The PDK used here is IHP SG13G2 with a modified .lib file: the timing, capacitance and power values were changed, while the .lef, .gds and wire RC files are unchanged. All results below are for the modified .lib, and differ from what the original PDK gives.

[src/rtl/vfifo_sync_fwft_ctrl.sv]
// First-word-fall-through synchronous FIFO controller driving an external
// dual-port RAM whose read address is registered inside the RAM.
//
// Ports:
//   clk, rst              sole clock (rising edge), synchronous active-high reset
//   wr_en, wr_data        push request and word
//   full, almost_full     count == DEPTH, count >= AF_LEVEL (registered)
//   rd_en, rd_data        pop request, head word (valid while !empty)
//   empty, almost_empty   count == 0, count <= AE_LEVEL (registered)
//   count                 words stored
//   overflow, underflow   sticky rejected-push / rejected-pop flags
//   ram_d_a, ram_adr_a,
//   ram_we_a              RAM write port (combinational)
//   ram_adr_b             RAM read address, registered inside the RAM
//   ram_q_b               RAM read data from its registered address
module vfifo_sync_fwft_ctrl #(
   parameter int DATA_WIDTH = 8,
   parameter int ADDR_WIDTH = 4,
   parameter int AF_LEVEL   = (1 << ADDR_WIDTH) - 1,
   parameter int AE_LEVEL   = 1
) (
   input  logic                  clk,
   input  logic                  rst,
   input  logic                  wr_en,
   input  logic [DATA_WIDTH-1:0] wr_data,
   output logic                  full,
   output logic                  almost_full,
   input  logic                  rd_en,
   output logic [DATA_WIDTH-1:0] rd_data,
   output logic                  empty,
   output logic                  almost_empty,
   output logic [ADDR_WIDTH:0]   count,
   output logic                  overflow,
   output logic                  underflow,
   output logic [DATA_WIDTH-1:0] ram_d_a,
   output logic [ADDR_WIDTH-1:0] ram_adr_a,
   output logic                  ram_we_a,
   output logic [ADDR_WIDTH-1:0] ram_adr_b,
   input  logic [DATA_WIDTH-1:0] ram_q_b
);

   localparam int CW = ADDR_WIDTH + 1;
   localparam logic [CW-1:0] DEPTH_C = CW'(1 << ADDR_WIDTH);
   localparam logic [CW-1:0] AF_C    = CW'(AF_LEVEL);
   localparam logic [CW-1:0] AE_C    = CW'(AE_LEVEL);

   logic [CW-1:0] wptr;
   logic [CW-1:0] rptr;
   logic [CW-1:0] wptr_nxt;
   logic [CW-1:0] rptr_nxt;
   logic [CW-1:0] cnt_nxt;
   logic          push_ok;
   logic          pop_ok;

   // A push while full is legal only when the same cycle vacates a slot.
   always_comb begin
      pop_ok   = rd_en && !empty && !rst;
      push_ok  = wr_en && (!full || pop_ok) && !rst;
      wptr_nxt = wptr + CW'(push_ok);
      rptr_nxt = rptr + CW'(pop_ok);
      cnt_nxt  = count + CW'(push_ok) - CW'(pop_ok);
   end

   assign ram_we_a  = push_ok;
   assign ram_adr_a = wptr[ADDR_WIDTH-1:0];
   assign ram_d_a   = wr_data;

   // Present the post-edge read pointer so the RAM's registered address
   // already points at the new head after a pop: no bubble between pops.
   assign ram_adr_b = rst ? '0 : rptr_nxt[ADDR_WIDTH-1:0];
   assign rd_data   = ram_q_b;

   always_ff @(posedge clk) begin
      if (rst) begin
         wptr         <= '0;
         rptr         <= '0;
         count        <= '0;
         full         <= 1'b0;
         empty        <= 1'b1;
         almost_full  <= (AF_C == '0);
         almost_empty <= 1'b1;
         overflow     <= 1'b0;
         underflow    <= 1'b0;
      end else begin
         wptr         <= wptr_nxt;
         rptr         <= rptr_nxt;
         count        <= cnt_nxt;
         full         <= (cnt_nxt == DEPTH_C);
         empty        <= (cnt_nxt == '0);
         almost_full  <= (cnt_nxt >= AF_C);
         almost_empty <= (cnt_nxt <= AE_C);
         if (wr_en && !push_ok)
            overflow <= 1'b1;
         if (rd_en && empty)
            underflow <= 1'b1;
      end
   end

endmodule

[config.mk]
export PLATFORM = ihp-sg13g2
export DESIGN_NAME = vfifo_sync_fwft_ctrl
export DESIGN_NICKNAME = d
export VERILOG_FILES = /design/src/rtl/vfifo_sync_fwft_ctrl.sv
export SDC_FILE = /design/constraint.sdc
export NUM_CORES = 1
export LEC_CHECK = 0
export ABC_CLOCK_PERIOD_IN_PS = 1300
export BUFFER_PORTS_ARGS = -buffer_cell sg13g2_buf_2
export CORE_MARGIN = 30
export CORE_UTILIZATION = 48
export CTS_CLUSTER_SIZE = 4
export DETAILED_ROUTE_END_ITERATION = 8
export LIB_FILES = /design/modified/sg13g2_stdcell_typ_1p20V_25C.lib
export PLACE_DENSITY = 0.81
export SKIP_LAST_GASP = 1
export SYNTH_ARGS = -nofsm -noshare
export SYNTH_HDL_FRONTEND = slang
export SYNTH_SLANG_ARGS = --single-unit
export TNS_END_PERCENT = 5
[constraint.sdc]
create_clock -name clk -period 1.3 [get_ports clk]
set_input_delay 0.26 -clock clk [delete_from_list [all_inputs] [get_ports clk]]
set_output_delay 0.26 -clock clk [all_outputs]
set_load 0.1 [all_outputs]
[ihp-sg13g2_excerpts/config.mk]
# Some lines of ihp-sg13g2/config.mk
# The design's config.mk overrides what is set with ?=.
export DONT_USE_CELLS += \
sg13g2_lgcp_1 \
sg13g2_sighold \
sg13g2_slgcp_1 \
sg13g2_dfrbp_2
export IO_PLACER_V ?= Metal2
export IO_PLACER_H ?= Metal3
export MIN_ROUTING_LAYER    ?= Metal2
export MAX_ROUTING_LAYER    ?= Metal5
[ihp-sg13g2_excerpts/tech.lef]
# Some lines of ihp-sg13g2/lef/sg13g2_tech.lef
LAYER Metal1
  TYPE ROUTING ;
  DIRECTION HORIZONTAL ;
  PITCH 0.42 ;
  WIDTH 0.16 ;
END Metal1
LAYER Metal2
  TYPE ROUTING ;
  DIRECTION VERTICAL ;
  PITCH 0.48 ;
  WIDTH 0.20 ;
END Metal2
LAYER Metal3
  TYPE ROUTING ;
  DIRECTION HORIZONTAL ;
  PITCH 0.42 ;
  WIDTH 0.20 ;
END Metal3
LAYER Metal4
  TYPE ROUTING ;
  DIRECTION VERTICAL ;
  PITCH 0.48 ;
  WIDTH 0.20 ;
END Metal4
LAYER Metal5
  TYPE ROUTING ;
  DIRECTION HORIZONTAL ;
  PITCH 0.42 ;
  WIDTH 0.20 ;
END Metal5
# Some lines of ihp-sg13g2/lef/sg13g2_stdcell.lef
SITE CoreSite
  CLASS CORE ;
  SIZE 0.48 BY 3.78 ;
END CoreSite
[ihp-sg13g2_excerpts/setRC.tcl]
# Some lines of ihp-sg13g2/setRC.tcl
# Resistance in kohm and capacitance in pF, per um of wire. Final timing uses extracted values instead.
set_layer_rc -layer Metal2 -resistance 2.53519E-03 -capacitance 1.69121E-04
set_layer_rc -layer Metal3 -resistance 1.54329E-03 -capacitance 1.82832E-04
set_layer_rc -layer Metal4 -resistance 6.31424E-04 -capacitance 1.66454E-04
set_layer_rc -layer Metal5 -resistance 6.84051E-04 -capacitance 8.57431E-05
set_wire_rc -signal -resistance 2.07259E-03 -capacitance 1.73072E-04
set_wire_rc -clock -resistance 2.48603E-03 -capacitance 1.44812E-04
[ihp-sg13g2_excerpts/modified/cells.lib]
/* modified .lib: these are not the original PDK's values */
/* An excerpt, not the whole library; the values are the modified ones that the flow read. It holds,
   for a selection of cell families, the type with the most instances after synthesis of run 1. It
   also covers part of the worst setup path after synthesis of run 1. Some of that path's arcs have
   their delay table, with only the index points near the path's slews and loads. Of an arc's
   conditions, only those that set its delay on the path are kept. Further tables are examples, with
   their first few index points only. Everything else is left out. */
/* /design/modified/sg13g2_stdcell_typ_1p20V_25C.lib (modified) */
library (sg13g2_stdcell_typ_1p20V_25C) {
  delay_model : table_lookup;
  capacitive_load_unit (1,pf);
  leakage_power_unit : "1pW";
  time_unit : "1ns";
  voltage_unit : "1V";
  nom_voltage : 1.2;
  power_lut_template (POWER_7x7ds1) {
    variable_1 : input_transition_time;
    variable_2 : total_output_net_capacitance;
  }
  lu_table_template (TIMING_DELAY_7x7ds1) {
    variable_1 : input_net_transition;
    variable_2 : total_output_net_capacitance;
  }
  power_lut_template (passive_POWER_7x1ds1) {
    variable_1 : input_transition_time;
  }
  cell (sg13g2_a21oi_1) {
    area : 9.072;
    cell_leakage_power : 51.5147;
    pin (Y) {
      direction : "output";
      function : "!((A1*A2)+B1)";
      max_capacitance : 0.3;
      timing () {
        related_pin : "A1";
        timing_sense : negative_unate;
        timing_type : combinational;
        cell_rise (TIMING_DELAY_7x7ds1) {
          index_1 ("0.0186, 0.0966");
          index_2 ("0.001, 0.0234");
          values ( \
            "0.0562922, 0.214444", \
            "0.0871774, 0.253394" \
          );
        }
      }
    }
    pin (A1) {
      direction : "input";
      capacitance : 0.00235086;
      rise_capacitance : 0.00232902;
      fall_capacitance : 0.0023727;
    }
    pin (A2) {
      direction : "input";
      capacitance : 0.0023786;
      rise_capacitance : 0.00241474;
      fall_capacitance : 0.00234246;
    }
    pin (B1) {
      direction : "input";
      capacitance : 0.00224507;
      rise_capacitance : 0.00230006;
      fall_capacitance : 0.00219008;
    }
  }
  cell (sg13g2_and3_1) {
    area : 12.7008;
    cell_leakage_power : 65.9979;
    pin (X) {
      direction : "output";
      function : "(A*B*C)";
      max_capacitance : 0.3;
      timing () {
        related_pin : "A";
        timing_sense : positive_unate;
        timing_type : combinational;
        cell_rise (TIMING_DELAY_7x7ds1) {
          index_1 ("0.0186, 0.0966");
          index_2 ("0.001, 0.0234, 0.039");
          values ( \
            "0.0979914, 0.180404, 0.228323", \
            "0.132653, 0.215622, 0.263855" \
          );
        }
      }
    }
    pin (A) {
      direction : "input";
      capacitance : 0.00256108;
      rise_capacitance : 0.00255389;
      fall_capacitance : 0.00256826;
    }
    pin (B) {
      direction : "input";
      capacitance : 0.00253955;
      rise_capacitance : 0.0025821;
      fall_capacitance : 0.00249701;
    }
    pin (C) {
      direction : "input";
      capacitance : 0.0025477;
      rise_capacitance : 0.00260238;
      fall_capacitance : 0.00249303;
    }
  }
  cell (sg13g2_buf_1) {
    area : 7.2576;
    cell_leakage_power : 79.4282;
    pin (X) {
      direction : "output";
      function : "A";
      max_capacitance : 0.3;
      internal_power () {
        related_pin : "A";
        rise_power (POWER_7x7ds1) {
          index_1 ("0.0186, 0.0966");
          index_2 ("0.001, 0.0234");
          values ( \
            "0.00868592, 0.00930912", \
            "0.00827344, 0.00878425" \
          );
        }
      }
    }
    pin (A) {
      direction : "input";
      capacitance : 0.00239919;
      rise_capacitance : 0.00243029;
      fall_capacitance : 0.00236809;
    }
  }
  cell (sg13g2_buf_4) {
    area : 14.5152;
    pin (X) {
      direction : "output";
      function : "A";
      max_capacitance : 1.2;
      timing () {
        related_pin : "A";
        timing_sense : positive_unate;
        timing_type : combinational;
        cell_rise (TIMING_DELAY_7x7ds1) {
          index_1 ("0.0186, 0.0966");
          index_2 ("0.001, 0.0936");
          values ( \
            "0.0680282, 0.140613", \
            "0.10806, 0.18178" \
          );
        }
      }
    }
    pin (A) {
      direction : "input";
      capacitance : 0.00392428;
      rise_capacitance : 0.00409075;
      fall_capacitance : 0.00375782;
    }
  }
  cell (sg13g2_dfrbpq_1) {
    area : 48.9888;
    cell_leakage_power : 428.833;
    pin (Q) {
      direction : "output";
      function : "IQ";
      max_capacitance : 0.3;
      timing () {
        related_pin : "CLK";
        timing_sense : non_unate;
        timing_type : rising_edge;
        cell_fall (TIMING_DELAY_7x7ds1) {
          index_1 ("0.0186, 0.0966");
          index_2 ("0.0648, 0.108, 0.18");
          values ( \
            "0.294842, 0.388524, 0.544344", \
            "0.331927, 0.425461, 0.581733" \
          );
        }
      }
    }
    pin (CLK) {
      direction : "input";
      capacitance : 0.00221574;
      rise_capacitance : 0.00237548;
      fall_capacitance : 0.00202938;
      internal_power () {
        rise_power (passive_POWER_7x1ds1) {
          index_1 ("0.0186, 0.0966");
          values ( \
            "0.0134771, 0.0130058" \
          );
        }
      }
    }
    pin (D) {
      direction : "input";
      capacitance : 0.0011357;
      rise_capacitance : 0.00112762;
      fall_capacitance : 0.00114378;
    }
    pin (RESET_B) {
      direction : "input";
      capacitance : 0.00406933;
      rise_capacitance : 0.00407727;
      fall_capacitance : 0.0040627;
    }
    ff (IQ,IQN) {
      clear : "RESET_B'";
      clocked_on : "CLK";
      next_state : "D";
    }
  }
  cell (sg13g2_inv_1) {
    area : 5.4432;
    cell_leakage_power : 40.9521;
    pin (Y) {
      direction : "output";
      function : "!(A)";
      max_capacitance : 0.3;
      timing () {
        related_pin : "A";
        timing_sense : negative_unate;
        timing_type : combinational;
        cell_rise (TIMING_DELAY_7x7ds1) {
          index_1 ("0.0186, 0.0966");
          index_2 ("0.001, 0.0234");
          values ( \
            "0.0261172, 0.107819", \
            "0.0505884, 0.161771" \
          );
        }
      }
    }
    pin (A) {
      direction : "input";
      capacitance : 0.00298215;
      rise_capacitance : 0.00303597;
      fall_capacitance : 0.00292834;
    }
  }
  cell (sg13g2_mux2_1) {
    area : 18.144;
    cell_leakage_power : 110.853;
    pin (X) {
      direction : "output";
      function : "(!S*A0)+(S*A1)";
      max_capacitance : 0.3;
      timing () {
        related_pin : "A0";
        timing_sense : positive_unate;
        timing_type : combinational;
        cell_rise (TIMING_DELAY_7x7ds1) {
          index_1 ("0.0186, 0.0966");
          index_2 ("0.001, 0.0234");
          values ( \
            "0.136084, 0.257728", \
            "0.197257, 0.319473" \
          );
        }
      }
    }
    pin (A0) {
      direction : "input";
      capacitance : 0.00208541;
      rise_capacitance : 0.00211726;
      fall_capacitance : 0.00205356;
    }
    pin (A1) {
      direction : "input";
      capacitance : 0.00216346;
      rise_capacitance : 0.00219518;
      fall_capacitance : 0.00213174;
    }
    pin (S) {
      direction : "input";
      capacitance : 0.00378773;
      rise_capacitance : 0.00382244;
      fall_capacitance : 0.00375302;
    }
  }
  cell (sg13g2_nand2b_1) {
    area : 9.072;
    cell_leakage_power : 93.8911;
    pin (Y) {
      direction : "output";
      function : "!(!A_N*B)";
      max_capacitance : 0.3;
    }
    pin (A_N) {
      direction : "input";
      capacitance : 0.00186101;
      rise_capacitance : 0.00188584;
      fall_capacitance : 0.00183618;
    }
    pin (B) {
      direction : "input";
      capacitance : 0.00251106;
      rise_capacitance : 0.00260928;
      fall_capacitance : 0.00241284;
    }
  }
  cell (sg13g2_nand4_1) {
    area : 10.8864;
    pin (Y) {
      direction : "output";
      function : "!(A*B*C*D)";
      max_capacitance : 0.3;
      timing () {
        related_pin : "D";
        timing_sense : negative_unate;
        timing_type : combinational;
        cell_fall (TIMING_DELAY_7x7ds1) {
          index_1 ("0.0186, 0.0966, 0.174");
          index_2 ("0.001, 0.0234, 0.039");
          values ( \
            "0.0779789, 0.245237, 0.360433", \
            "0.102266, 0.272586, 0.388121", \
            "0.11891, 0.29463, 0.410671" \
          );
        }
      }
    }
    pin (A) {
      direction : "input";
      capacitance : 0.00238295;
      rise_capacitance : 0.00240905;
      fall_capacitance : 0.00235685;
    }
    pin (B) {
      direction : "input";
      capacitance : 0.00249858;
      rise_capacitance : 0.00257879;
      fall_capacitance : 0.00241836;
    }
    pin (C) {
      direction : "input";
      capacitance : 0.00251413;
      rise_capacitance : 0.00260489;
      fall_capacitance : 0.00242337;
    }
    pin (D) {
      direction : "input";
      capacitance : 0.00248945;
      rise_capacitance : 0.00259065;
      fall_capacitance : 0.00238826;
    }
  }
  cell (sg13g2_nor2_1) {
    area : 7.2576;
    cell_leakage_power : 81.265;
    pin (Y) {
      direction : "output";
      function : "!(A+B)";
      max_capacitance : 0.3;
      internal_power () {
        related_pin : "B";
        rise_power (POWER_7x7ds1) {
          index_1 ("0.0186, 0.0966");
          index_2 ("0.001, 0.0234, 0.039");
          values ( \
            "0.00347819, 0.00412875, 0.00413265", \
            "0.0033483, 0.00373434, 0.00378965" \
          );
        }
      }
    }
    pin (A) {
      direction : "input";
      capacitance : 0.00252376;
      rise_capacitance : 0.00250011;
      fall_capacitance : 0.00254742;
    }
    pin (B) {
      direction : "input";
      capacitance : 0.00242282;
      rise_capacitance : 0.002484;
      fall_capacitance : 0.00236163;
    }
  }
  cell (sg13g2_nor2b_1) {
    area : 9.072;
    pin (Y) {
      direction : "output";
      function : "!(A+!B_N)";
      max_capacitance : 0.3;
      timing () {
        related_pin : "A";
        timing_sense : negative_unate;
        timing_type : combinational;
        cell_rise (TIMING_DELAY_7x7ds1) {
          index_1 ("0.174, 0.3294");
          index_2 ("0.001, 0.0234, 0.039");
          values ( \
            "0.0663793, 0.222594, 0.308798", \
            "0.082229, 0.277291, 0.372272" \
          );
        }
      }
    }
    pin (A) {
      direction : "input";
      capacitance : 0.00242649;
      rise_capacitance : 0.00248783;
      fall_capacitance : 0.00236515;
    }
    pin (B_N) {
      direction : "input";
      capacitance : 0.00188072;
      rise_capacitance : 0.00190579;
      fall_capacitance : 0.00185566;
    }
  }
  cell (sg13g2_o21ai_1) {
    area : 9.072;
    cell_leakage_power : 73.4512;
    pin (Y) {
      direction : "output";
      function : "!((A1+A2)*B1)";
      max_capacitance : 0.3;
      timing () {
        related_pin : "A1";
        timing_sense : negative_unate;
        timing_type : combinational;
        cell_rise (TIMING_DELAY_7x7ds1) {
          index_1 ("0.0186, 0.0966, 0.174");
          index_2 ("0.001, 0.0234");
          values ( \
            "0.0621626, 0.207973", \
            "0.0886739, 0.23811", \
            "0.105912, 0.263901" \
          );
        }
      }
    }
    pin (A1) {
      direction : "input";
      capacitance : 0.00333783;
      rise_capacitance : 0.00342954;
      fall_capacitance : 0.00324613;
    }
    pin (A2) {
      direction : "input";
      capacitance : 0.00330719;
      rise_capacitance : 0.00349226;
      fall_capacitance : 0.00312212;
    }
    pin (B1) {
      direction : "input";
      capacitance : 0.00317753;
      rise_capacitance : 0.00326662;
      fall_capacitance : 0.00308844;
    }
  }
  cell (sg13g2_or4_1) {
    area : 14.5152;
    cell_leakage_power : 119.145;
    pin (X) {
      direction : "output";
      function : "(A+B+C+D)";
      max_capacitance : 0.3;
      timing () {
        related_pin : "A";
        timing_sense : positive_unate;
        timing_type : combinational;
        cell_rise (TIMING_DELAY_7x7ds1) {
          index_1 ("0.0186, 0.0966");
          index_2 ("0.001, 0.0234");
          values ( \
            "0.112808, 0.229109", \
            "0.184752, 0.300797" \
          );
        }
      }
    }
    pin (A) {
      direction : "input";
      capacitance : 0.00245846;
      rise_capacitance : 0.00247097;
      fall_capacitance : 0.00244595;
    }
    pin (B) {
      direction : "input";
      capacitance : 0.00237229;
      rise_capacitance : 0.00240564;
      fall_capacitance : 0.00233896;
    }
    pin (C) {
      direction : "input";
      capacitance : 0.00234117;
      rise_capacitance : 0.0023896;
      fall_capacitance : 0.00229275;
    }
    pin (D) {
      direction : "input";
      capacitance : 0.00226318;
      rise_capacitance : 0.00236224;
      fall_capacitance : 0.00216411;
    }
  }
  cell (sg13g2_tiehi) {
    area : 7.2576;
    cell_leakage_power : 40.0656;
    pin (L_HI) {
      direction : "output";
      function : "1";
    }
  }
  cell (sg13g2_xor2_1) {
    area : 14.5152;
    cell_leakage_power : 162.639;
    pin (X) {
      direction : "output";
      function : "(A^B)";
      max_capacitance : 0.3;
      timing () {
        related_pin : "B";
        timing_sense : positive_unate;
        timing_type : combinational;
        when : "!A";
        cell_fall (TIMING_DELAY_7x7ds1) {
          index_1 ("0.0186, 0.0966");
          index_2 ("0.001, 0.0234");
          values ( \
            "0.102015, 0.178764", \
            "0.141344, 0.219913" \
          );
        }
      }
    }
    pin (A) {
      direction : "input";
      capacitance : 0.00442386;
      rise_capacitance : 0.00447651;
      fall_capacitance : 0.0043712;
    }
    pin (B) {
      direction : "input";
      capacitance : 0.00395442;
      rise_capacitance : 0.00401691;
      fall_capacitance : 0.00389193;
    }
  }
}
The following results are with the modified .lib, not the original.
Word-level counts from Yosys, hierarchy flattened
Index checks and enable logic that the tools add are counted.
{"block": "totals", "reg_bits": 21, "in_bits": 20}
{"block": "classes", "n_eq_ne": 1, "order_cmp": 2, "addsub": 4, "muxes": 1, "n_reduce_logical": 12}
{"cell": "$add 5x1->5", "count": 3}
{"cell": "$logic_and 1x1->1", "count": 6}
{"cell": "$eq 5x5->1 const B", "count": 1}
{"cell": "$ge 5x4->1 const B", "count": 1}
{"cell": "$le 5x1->1 const B", "count": 1}
{"cell": "$logic_not 5->1", "count": 1}
{"cell": "$sub 5x1->5", "count": 1}
{"cell": "$logic_not 1->1", "count": 4}
{"cell": "$mux 4", "count": 1}
{"cell": "$logic_or 1x1->1", "count": 1}

Longest topological paths before layout
Gate-level depths: netlist of run 1.
{"block": "depth", "word_depth": 9, "ltp_mapped": 6, "mapped_depth_nobuf": 5}

Worst setup path after synthesis of run 1
Ideal clock, no wire load.
{"block": "synth_timing", "path_type": "register -> output", "startpoint": "register empty", "endpoint": "output port ram_adr_b[3]", "t_required_ps": 1040, "path_stages_with_launch": 6, "path_slack_ps": -425, "arrival_ps": 1465, "cell_sequence": "dfrbpq_1 > nor2b_1 > buf_4 > nand4_1 > xor2_1 > nor2_1"}
{"block": "synth_between", "elab_chain_cells": 5}
{"element": "start, declared", "line": "30", "text": "output logic empty,"}
{"element": "start signal, assigned", "line": "89", "text": "empty <= (cnt_nxt == '0);"}
{"element": "$logic_not 1->1", "line": "57", "text": "pop_ok = rd_en && !empty && !rst;"}
{"element": "$logic_and 1x1->1 (2 in series)", "line": "57"}
{"element": "$add 5x1->5", "line": "60", "text": "rptr_nxt = rptr + CW'(pop_ok);"}
{"element": "$mux 4", "line": "70", "text": "assign ram_adr_b = rst ? '0 : rptr_nxt[ADDR_WIDTH-1:0];"}
{"element": "end, declared", "line": "38", "text": "output logic [ADDR_WIDTH-1:0] ram_adr_b,"}
No other way between the ends.

Final worst setup path of run 1
{"block": "layout_timing", "startpoint": "register empty", "endpoint": "output port ram_adr_b[2]"}
Same word-level chain as after synthesis.

The excerpt's cells in the synthesized netlist of run 1
{"cell_type": "nor2_1", "count": 20, "area_um2": 145.2}
{"cell_type": "dfrbpq_1", "count": 19, "area_um2": 930.8}
{"cell_type": "buf_1", "count": 18, "area_um2": 130.6}
{"cell_type": "xor2_1", "count": 8, "area_um2": 116.1}
{"cell_type": "nand2b_1", "count": 5, "area_um2": 45.4}
{"cell_type": "a21oi_1", "count": 4, "area_um2": 36.3}
{"cell_type": "o21ai_1", "count": 4, "area_um2": 36.3}
{"cell_type": "mux2_1", "count": 3, "area_um2": 54.4}
{"cell_type": "nand4_1", "count": 3, "area_um2": 32.7}
{"cell_type": "nor2b_1", "count": 3, "area_um2": 27.2}
{"cell_type": "inv_1", "count": 2, "area_um2": 10.9}
{"cell_type": "buf_4", "count": 1, "area_um2": 14.5}
{"cell_type": "or4_1", "count": 1, "area_um2": 14.5}
{"cell_type": "and3_1", "count": 1, "area_um2": 12.7}
{"cell_type": "tiehi", "count": 1, "area_um2": 7.3}
{"cell_type": "types not in the excerpt (17)", "count": 32, "area_um2": 390.0}
{"cell_type": "all cells", "count": 125, "area_um2": 2004.8}

Slew, load and delay along the worst setup path after synthesis of run 1
Ideal clock, no wire load.
{"block": "synth_launch", "path_type": "register -> output", "launch_clk_at_ns": 0.0000}
{"cell_type": "dfrbpq_1", "arc": "CLK->Q", "edge_in_out": "rise->fall", "in_slew_ns": 0.0000, "load_pF": 0.1065, "arc_delay_ns": 0.3765}
{"cell_type": "nor2b_1", "arc": "A->Y", "edge_in_out": "fall->rise", "in_slew_ns": 0.3203, "load_pF": 0.0041, "arc_delay_ns": 0.1079}
{"cell_type": "buf_4", "arc": "A->X", "edge_in_out": "rise->rise", "in_slew_ns": 0.0940, "load_pF": 0.0295, "arc_delay_ns": 0.1294}
{"cell_type": "nand4_1", "arc": "D->Y", "edge_in_out": "rise->fall", "in_slew_ns": 0.0467, "load_pF": 0.0039, "arc_delay_ns": 0.1085}
{"cell_type": "xor2_1", "arc": "B->X", "edge_in_out": "fall->fall", "in_slew_ns": 0.0809, "load_pF": 0.0047, "arc_delay_ns": 0.1464}
{"cell_type": "nor2_1", "arc": "B->Y", "edge_in_out": "fall->rise", "in_slew_ns": 0.0739, "load_pF": 0.1000, "arc_delay_ns": 0.5962}
{"block": "synth_capture", "arrival_ns": 1.4649, "t_required_ns": 1.0400, "path_slack_ns": -0.4249}

The following results are with the modified .lib, not the original.
==> results of run 1 <==
==> area by class of cell <==
cell class	instances	area [um^2]
Inverter	2	10.9
Fill cell	211	1570
Timing Repair Buffer	36	486
Clock buffer	7	59.9
Tie cell	19	138
Multi-Input combinational cell	84	929
Sequential cell	19	934
==> synth_stat cells <==
library cell,instances
nor2_1,20
nand4_1,3
nor4_2,2
nand2_1,3
nand2b_1,5
inv_1,2
xnor2_1,5
dfrbpq_1,19
or2_1,1
nand3_1,4
or4_1,1
or3_1,1
xor2_1,8
buf_4,1
and3_1,1
nor3_1,3
nand3b_1,1
buf_1,18
and2_1,1
a21oi_1,4
a21o_1,1
a22oi_1,2
a221oi_1,1
a21oi_2,2
nor2_2,1
nor3_2,1
nor2b_1,3
o21ai_1,4
tiehi,1
nor4_1,1
mux2_1,3
nand2b_2,2
==> worst max-delay path: stages (launching register included) <==
cell and delay [ns]:
dfrbpq_2 0.19, nor2b_2 0.07, buf_1 0.08, nand3_1 0.08, xor2_1 0.15, nor2_2 0.11
buf_16 0.11
==> registers in the layout (all words and copies together) (netlist names) <==
signal	count
almost_empty	1
wptr	4
empty	1
overflow	1
full	1
count	5
almost_full	1
underflow	1
rptr	4
==> power groups by stage <==
stage | sequential [mW] | clock [mW] | combinational [mW]
final | 1.07 | 0.256 | 0.484
after global routing | 1.07 | 0.285 | 0.509
after CTS | 1.06 | 0.264 | 0.481
after detailed placement | 1.08 | 0 | 0.479
after global placement | 1.08 | 0 | 0.473
after floorplan | 1.22 | 0 | 0.292
==> cell usage in the layout (no fill, tap or decap), types with 5 or more instances in the layout <==
master | synthesis | routed
buf_2 | 0 | 24
tiehi | 1 | 19
dfrbpq_1 | 19 | 17
nor2_1 | 20 | 16
buf_1 | 18 | 14
xor2_1 | 8 | 8
nand2b_1 | 5 | 5
nor2_2 | 1 | 5
xnor2_1 | 5 | 5
buf_16 | 0 | 5
==> logic make-up after synthesis <==
| kind of cell | share of synthesized area, % |
|---|---|
| flops | 46.4 |
| buf+inv | 7.78 |
| xor+xnor | 9.41 |
| mux | 2.72 |
| other cells | 0.362 |
| simple gates | 25.8 |
| compound gates | 7.51 |
==> path summary, 6_finish.rpt <==
kind                            slack [ns]            to  cells after the start  startpoint
worst max-delay path                  0.07  ram_adr_b[2]                      6       empty
worst min register to register        0.29     underflow                      2   underflow
worst min-delay path                  0.26      overflow                      2         rst
worst max register to register        0.13  almost_empty                      5       empty
==> routing by layer <==
layer | vias up | routed length, um | GRT usage [%]
Metal1 | 481 | - | -
Metal2 | 375 | 2110 | 8.98
Metal3 | 18 | 1520 | 4.98
Metal4 | 0 | 84 | 0
Metal5 | - | 0 | 0
==> what timing repair did <==
item / 4_1_cts / 5_1_grt
endpoints found under the setup margin: 0 / 3
setup buffers: 0 / 2
resized for setup: 0 / 1
hold endpoints to repair: 0 / 0
==> results summary, run 1 <==
In the routed design, unresolved DRC markers number 0. Once layout is complete, the utilization of the core stands at 61.9%. The total overflow left after global routing is 0. Data on the critical path arrives at its endpoint at 0.97 ns. Buffers inserted to repair hold after CTS numbered 0. The first-pass iteration count of the detailed router came out at 4. Headroom to the max-slew limit came out at 91.3%. Setup violations remaining at the end of the flow were counted as 0.

The share of the yosys chip area belonging to registers came out at 46.4%. The maximum level of the CTS H-tree is 2. The internal power of the cells totals 1.38 mW.

The biggest area contributor in the post-synthesis netlist is dfrbpq_1. The clock share of power came out at 14.2%. The tightest min-delay check is of the in -> reg type. The largest driver fanout on the critical path is 4.

The worst path needs 1.23 ns of the cycle, external delays included. The unique cell type count in the Yosys netlist came out at 32. At the pin with the least slew margin, the transition time is 0.218 ns. The number of placed instances, taps included came out at 158. TritonCTS built the clock tree.

The HPWL after detailed placement is 3000 um. The fmax came out at 0.815 GHz. The proportion of total power due to net switching is 23.6%. The summed negative setup slack over all endpoints is 0 ns. The count of nets left with antenna violations once routing finished came out at 0. The type of the worst setup path is reg -> out.

The number of hold violations in the final report came out at 0. Cells with a size suffix above 1 make up 26.3% of the layout. The repair_antennas step left the layout with diodes totalling 0. The floorplan core area is 4130 um^2. The global-route wire length before repair came out at 5670 um.

The die covers 15500 um^2. The later pin in the worst-skew pair is clocked with a latency of 0.18 ns. The final-report max-slew violation count is 0.

The average wire per standard cell is 22.3 um. The signed area change from the synthesized netlist to the final layout is 27.6%. The count of synthesis-stage warnings from yosys came out at 1. Setup repair after global routing could not meet its margin everywhere. VDD sags by at most 5.78 mV.

Measured along the y axis, the die boundary spans 125 um. The number of buffers created by CTS came out at 5. Of the post-synthesis cell area, the dominant cell type holds 46.4%. The well tap count came out at 0.

The via count of the first global-routing pass is 865. The power density over cell area is 706 nW/um^2. The required arrival time at the worst endpoint came out at 1.04 ns. The placed instances occupy a cell area of 2480 um^2. The number of nets in the layout is 187. The worst setup path is captured at an output port. The clock root buffer is buf_2. The share of power burned in registers is 59.1%. The port buffer count came out at 23.

The share of the clock period used by the worst path after layout is 94.4%. The die extent in x is 125 um. The switching component of the power is 425 uW.

The initialized floorplan defines 17 standard-cell rows. The number of max-fanout violations in the final report came out at 0. The total wirelength of the detailed-routed design came out at 3720 um.

By area the synthesized netlist is led by dfrbpq_1 46%, nor2_1 7.2%, buf_1 6.5%. The overall power after layout is 1.81 mW. For this design the static power due to leakage is 83.0 nW. The number of sinks on the clock net came out at 19. The effective utilization at floorplan came out at 48.5%.

The detailed router's first-iteration violation count came out at 106. The post-synthesis instance area came out at 2000 um^2. Across the routed clock network, the largest skew measured is 0.00854 ns. Entering global routing, the biggest net connects 9 pins. The final-layout worst hold slack is 0.257 ns. After the flow finishes, the layout carries non-filler instances totaling 167. Combinational logic is responsible for 26.8% of the overall power. The number of vias in the routed layout is 874.

The average size of a mapped cell came out at 16.0 um^2. The flip-flop and latch count after synthesis is 19. In the global route stage, overall resource usage came out at 3.38%.

The CTS clock-pin slew for the worst setup and hold paths is 0.04 ns. The placer's final routability congestion estimate came out at 0.509. The setup slack after placement came out at 0.0344 ns. The reported max-cap violation count is 0. Setup slack on the critical path of the routed design comes to 0.0734 ns.

In this run the count of I/O pins placed on the die edge is 56. The number of buffers on the longest clock path came out at 2. The flow ran to the end, and the final reports show no timing, DRC or antenna violations.

The element type at the critical path start is a register. The number of antenna violations at the first check in global routing is 0. The post-route cell area came out at 2560 um^2. The instance count of the mapped netlist came out at 125. After detailed routing, the number of vias per cell comes to 5.23.
(Power assumes the default switching activity.)
==> run 2, diff against run 1 <==
Settings changed: CORE_MARGIN 30 to 18.
The following results are with the modified .lib, not the original.
==> run 2 against run 1 <==
Power up 0.45%; clock skew down 0.0029 ns; sequential share of layout area grew 0.31 points; critical path type unchanged; worst setup slack lost 0.019 ns; sequential power is essentially flat; core utilization grew 3.3 points; fmax decreased by 1.5%; clock power rose by 4%; non-clock buffer count decreased by 4.
==> results summary, run 2 (same netlist as run 1, synthesis figures left out) <==
The flow ran to the end, and the final reports show no timing, DRC or antenna violations. The clock share of power is 14.7%. The number of sinks on the clock net is 19. The number of flip-flops in the largest register came out at 5. The largest registers in the layout are count x5, rptr x4, wptr x4.

After clock tree synthesis, the clock-pin slew on the worst setup and hold paths is 0.05 ns. The area of combinational cells with multiple inputs is 929 um^2. From synthesis to final layout, the design area changed by 26.5%. The setup path with the least slack is of type reg -> out.

The via count of the first global-routing pass is 884. The number of vias in the routed layout came out at 927. The combinational power share is 26.3%. After detailed routing, the average wire length per cell comes to 21.6 um. The number of placed instances, taps included is 156. During I/O placement, the number of pins put on the boundary was 56. The global-route congestion overflow total is 0. The port buffer count came out at 23. The pin count of the biggest net entering global routing came out at 9. Routability-driven placement finished with a final weighted congestion of 0.470. The area used by sequential logic in the layout is 934 um^2. Once layout is done, the placed cells without fillers occupy 2540 um^2. The global-route wire length before repair is 5630 um. Along the worst path, the maximum fanout reaches 4. The total placed instance area is 2470 um^2.

The power density over cell area is 715 nW/um^2. The number of design rule violations left after detail routing came out at 0. The number of buffers created by CTS came out at 5.

The clock latency on the worst-skew pair came out at 0.18 ns. The fmax came out at 0.803 GHz. The largest clock skew in the final design came out at 0.00562 ns. The path type of the worst min-delay path is in -> reg. The height of the chip is 101 um. The number of buffers inserted for hold repair after clock tree synthesis is 0. The cell with the largest stage delay on the worst path is dfrbpq_2. The number of nets in the layout is 183. The number of post-CTS setup repair buffers is 0. The effective utilization at floorplan came out at 51.5%. The stage delay of the slowest cell on the critical path came out at 0.20 ns.

The number of antenna diodes is 0. The number of antenna violations at the first check in global routing is 0. After detailed routing, the number of vias per cell comes to 5.65. The number of max-fanout violations in the final report was 0. Summed over all nets, the switching power comes to 425 uW. The time the final worst path needs with I/O delays and setup is 1.25 ns. The worst max-slew margin expressed relative to the limit is 90.7%. The final count of negative-setup-slack endpoints came out at 0.

The top cell types in the final layout, fill and taps aside, are 24 x buf_2, 19 x tiehi, 17 x dfrbpq_1, 16 x nor2_1, 11 x buf_1. The library cell used most frequently in the layout, excluding fill and tap cells, is buf_2. The worst vdd rail ir drop is 6.64 mV. TritonCTS built the clock tree. The antenna violation net count after detailed routing is 0.

During tapcell insertion the tool placed 0 well taps. Ranked by flip-flop count, first place goes to count. After filler insertion, the fill cell instance count of the layout stands at 185. The critical path data arrival time is 0.99 ns. Of the total power, registers draw 58.9%. Net switching is 23.5% of the power. In the finished design, the share of the clock period the worst path needs comes to 95.8%.

The layout cell share with drive strength beyond 1 came out at 26.8%. The tool flagged a number of max-cap violations equal to 0. STA classifies the critical path endpoint as an output port.

The final critical-path setup slack came out at 0.0545 ns. The cell row count is 16. Before antenna repair, the detailed router went through 4 iterations. The half-perimeter wire length of the detailed placement result is 2870 um. The element type at the critical path start is a register. The static leakage came out at 74.0 nW. The H-tree generated during clock tree synthesis spans 2 levels. The final-report max-slew violation count is 0. After the first detailed-routing iteration, the DRC count stood at 98. The required arrival time at the worst endpoint came out at 1.04 ns.

The signal on the critical path passes through nor2b_2 -> nand4_1 -> xor2_1 -> nor2_2 -> buf_16. Setup repair after global routing could not meet its margin everywhere. The total track usage is 5.38%. The number of hold violations in the final report is 0. The setup slack after placement is -0.0225 ns.

The final standard cell count with taps included and fillers excluded is 164. The cell internal power dissipation came out at 1.39 mW. The total wirelength of the detailed-routed design is 3540 um. Counting along the longest clock path gives a buffer depth of 2.

The slew at the pin with the worst max-slew slack came out at 0.233 ns. The area of the die is 10100 um^2. CTS placed an instance of buf_2 at the clock tree root. The die extent in x is 101 um.

At the end of the flow the core is filled with cells to 65.2%. The floorplan core area is 3890 um^2.
==> run 2: cell type report <==
cell class,count,share of cell area [%]
Multi-Input combinational cell,84,36.6
Clock buffer,8,2.65
Timing Repair Buffer,32,18.0
Tie cell,19,5.44
Inverter,2,0.429
Sequential cell,19,36.8
==> run 2: critical path: cells and delay by family (launching register included) <==
family	cells	cell delay (ns)
and+or+nand+nor	3	0.33
DFF	1	0.20
xor gates and xnor gates	1	0.17
buffers and inverters	1	0.11
==> run 2: per-layer routing <==
layer	global-route usage, %	routed length [um]	vias up	share of wire (%)
Metal1	-	-	478	-
Metal2	14.7	1930	402	54
Metal3	7.05	1330	47	37
Metal4	0.841	289	0	8.2
Metal5	0	0	-	0
==> run 2: metrics by stage <==
stage	power (mW)	hold slack, ns	TNS, ns
detailed placement	1.56	0.276	-0.0247
global route	1.87	0.220	-0.0790
global placement	1.55	0.269	0
CTS	1.82	0.230	0
finish	1.81	0.236	0
floorplan	1.51	0.346	-0.428
==> run 2: path summary, 6_finish.rpt <==
kind                                      to  cells after the start      from  slack (ns)
worst min register to register       wptr[3]                      1   wptr[3]        0.29
worst max-delay path            ram_adr_b[3]                      5     empty        0.05
worst min-delay path                count[0]                      2       rst        0.24
worst max register to register   almost_full                      5  count[0]        0.14
==> run 2: timing repair <==
item	CTS	global route
pin swaps	0	1
gates resized for setup	1	0
setup endpoints to repair	2	2
==> run 2: power by group through the flow <==
| stage | Clock [mW] | Combinational [mW] | Sequential (mW) |
|---|---|---|---|
| 6_report | 0.267 | 0.477 | 1.07 |
| 3_3_place_gp | 0 | 0.467 | 1.08 |
| 3_5_place_dp | 0 | 0.473 | 1.08 |
| 2_1_floorplan | 0 | 0.292 | 1.22 |
| 4_1_cts | 0.273 | 0.476 | 1.07 |
| 5_1_grt | 0.294 | 0.503 | 1.07 |
==> run 3, diff against run 2 <==
Settings changed: ABC_CLOCK_PERIOD_IN_PS 1300 to 1200, CORE_MARGIN 18 to unset.
Clock period 1.3 ns to 1.2 ns, I/O delays scaled along.
The following results are with the modified .lib, not the original.
==> run 3 against run 2 <==
The run now ends with negative setup slack unresolved; worst hold slack gained 0.046 ns; core utilization up 1.5 points; flip-flop and latch count stayed put; routed wire length increased by 1.0%; clock power increased by 10%; via count up 5.2%; clock-buffer cell count did not move; sequential share of layout area is 0.85 points lower; sequential power rose by 7%; worst setup slack worse by 0.087 ns; critical endpoint is now ram_adr_b[1].
==> results summary, run 3 (same netlist as run 1, synthesis figures left out) <==
The time the final worst path needs with I/O delays and setup is 1.23 ns. The stage delay of the slowest cell on the critical path came out at 0.19 ns. The signal on the critical path passes through nor2b_2 -> buf_1 -> nand2_1 -> xor2_1 -> nor2_2 -> buf_16. The number of buffers created by CTS is 5. Across the routed clock network, the largest skew measured is 0.00417 ns. The HPWL after detailed placement is 2870 um. Setup repair after global routing could not meet its margin everywhere. The final-report max-slew violation count came to 0. The detailed router's first-iteration violation count is 85. The total wirelength of the detailed-routed design is 3580 um. The register with the most flip-flops in the layout has 5 of them. The average wire per standard cell came out at 20.2 um. The number of hold buffers added after CTS was 0.

The area used by sequential logic in the layout is 934 um^2. The pin count of the biggest net entering global routing came out at 9. The layout cell share with drive strength beyond 1 is 25.4%. The number of sinks on the clock net is 19. For this design the total switching power over the nets is 470 uW. CTS built an H-tree with a depth of 2. The area of the die came out at 9930 um^2.

The signed area change from the synthesized netlist to the final layout is 29.5%. The CTS clock-pin slew for the worst setup and hold paths is 0.05 ns. The number of hold violations in the final report came out at 0. Data arrives at the worst endpoint at 0.99 ns. Of the total power, the share spent switching nets is 23.6%. The height of the chip is 99.6 um. The total track usage came out at 5.33%. The reported max-cap violation count is 0. The global-route wire length before repair came out at 5640 um. Of the total power, the clock network draws 14.8%. The share of the clock period used by the worst path after layout came out at 103%.

Summing over every cut layer, the via total after detailed routing is 975. The number of fill cells came out at 191. The effective utilization at floorplan is 51.5%. The share of power burned in registers came out at 57.7%.

The required arrival time at the worst endpoint came out at 0.96 ns. The clock latency on the worst-skew pair came out at 0.18 ns. Leaving out fill and tap cells, the most frequent cell in the layout is buf_2. The run finished, with violations left. The number of antenna diodes is 0.

The type of the worst setup path is reg -> out. The final reports fail on negative setup slack. The cell internal power dissipation is 1.52 mW. Summed over all cells, the static leakage comes to 71.7 nW. On the final layout, the worst hold slack is 0.282 ns.

The largest registers in the layout are count x5, rptr x4, wptr x4. The port buffer count is 23. The number of buffers on the longest clock path is 2.

The largest driver fanout on the critical path is 4. The die extent in x is 99.6 um. The element type at the critical path end is an output port.

The worst vdd rail ir drop came out at 7.81 mV. The final count of negative-setup-slack endpoints came out at 2. Across all setup checks in the final design, the least slack found is -0.0324 ns. The path type of the worst min-delay path is in -> reg. The number of antenna violations at the first check in global routing is 0. Based on the critical path, the design can be clocked at up to 0.811 GHz. Adding up every negative setup slack in the final design gives -0.0569 ns. The combinational power share is 27.5%.

The count of pins on the block boundary came out at 56. In the routed layout, each cell is associated on average with a via count of 5.51. The number of nets in the layout is 196. The cell with the largest stage delay on the worst path is dfrbpq_2.

The antenna violation net count after detailed routing is 0. The first-pass iteration count of the detailed router came out at 4. TritonCTS built the clock tree.

The cell row count is 16. The clock root buffer is buf_2. STA classifies the critical path startpoint as a register. The global-route congestion overflow total came out at 0. After floorplanning, the core was sized to cover 3890 um^2. Dividing total power by cell area gives a power density of 766 nW/um^2.

The worst max-slew margin expressed relative to the limit came out at 90.1%. The top cell types in the final layout, fill and taps aside, are 26 x buf_2, 23 x buf_1, 19 x tiehi, 17 x dfrbpq_1, 16 x nor2_1. The number of placed instances, taps included is 164. The slew at the pin with the worst max-slew slack is 0.248 ns. The number of max-fanout violations in the final report came out at 0.

The overall power after layout is 1.99 mW. The area of combinational cells with multiple inputs came out at 929 um^2. For this run, design rule violations remaining after detail routing come to 0.

Ranked by flip-flop count, first place goes to count. The placer's final routability congestion estimate is 0.458. The final standard cell count with taps included and fillers excluded is 177.

The via count of the first global-routing pass came out at 926. The well tap count is 0.
[run 3: timing repair]
item / in CTS / in global routing
gates resized for setup: 1 / 0
pin swaps: 3 / 3
setup endpoints to repair: 6 / 6
setup buffers: 4 / 1
[run 3: critical path, delay by kind of cell, from the launching register on]
kind                   cells  cell delay (ns)
XOR/XNOR                   1             0.15
buffers and inverters      2             0.21
flip-flops                 1             0.19
AND/OR/NAND/NOR            3             0.27
[run 3: area by class of cell]
| class | count | share of cell area (%) |
|---|---|---|
| Sequential cell | 19 | 36.0 |
| Clock buffer | 8 | 2.59 |
| Timing Repair Buffer | 45 | 19.9 |
| Inverter | 2 | 0.419 |
| Tie cell | 19 | 5.31 |
| Multi-Input combinational cell | 84 | 35.8 |
[run 3: metal layers]
layer   GRT usage [%]  wire length, um
Metal3           6.62             1360
Metal5              0                0
Metal4          0.200              186
Metal2           15.7             2040
[run 3: path summary, 6_finish.rpt]
| path | startpoint | endpoint | slack [ns] | cells after the start |
|---|---|---|---|---|
| worst max-delay path | empty | ram_adr_b[1] | -0.03 | 6 |
| worst max register to register | empty | empty | 0.04 | 7 |
| worst min register to register | wptr[3] | wptr[3] | 0.29 | 1 |
| worst min-delay path | wr_en | overflow | 0.28 | 3 |
[run 3: stage by stage]
stage / instance area [um^2] / utilization (%) / worst slack (ns)
floorplan: 2150 / - / -0.211
global placement: 2490 / 64.0 / -0.0638
detailed placement: 2490 / 64.0 / -0.148
CTS: 2590 / 66.6 / -0.0441
global route: 2600 / 66.7 / -0.126
finish: 2600 / 66.7 / -0.0324
[run 3: power by group through the flow]
stage	Combinational [mW]	Sequential (mW)	Clock [mW]
after CTS	0.547	1.15	0.302
after floorplan	0.317	1.32	0
after detailed placement	0.530	1.16	0
after global routing	0.576	1.15	0.323
after global placement	0.522	1.16	0
final	0.547	1.15	0.294
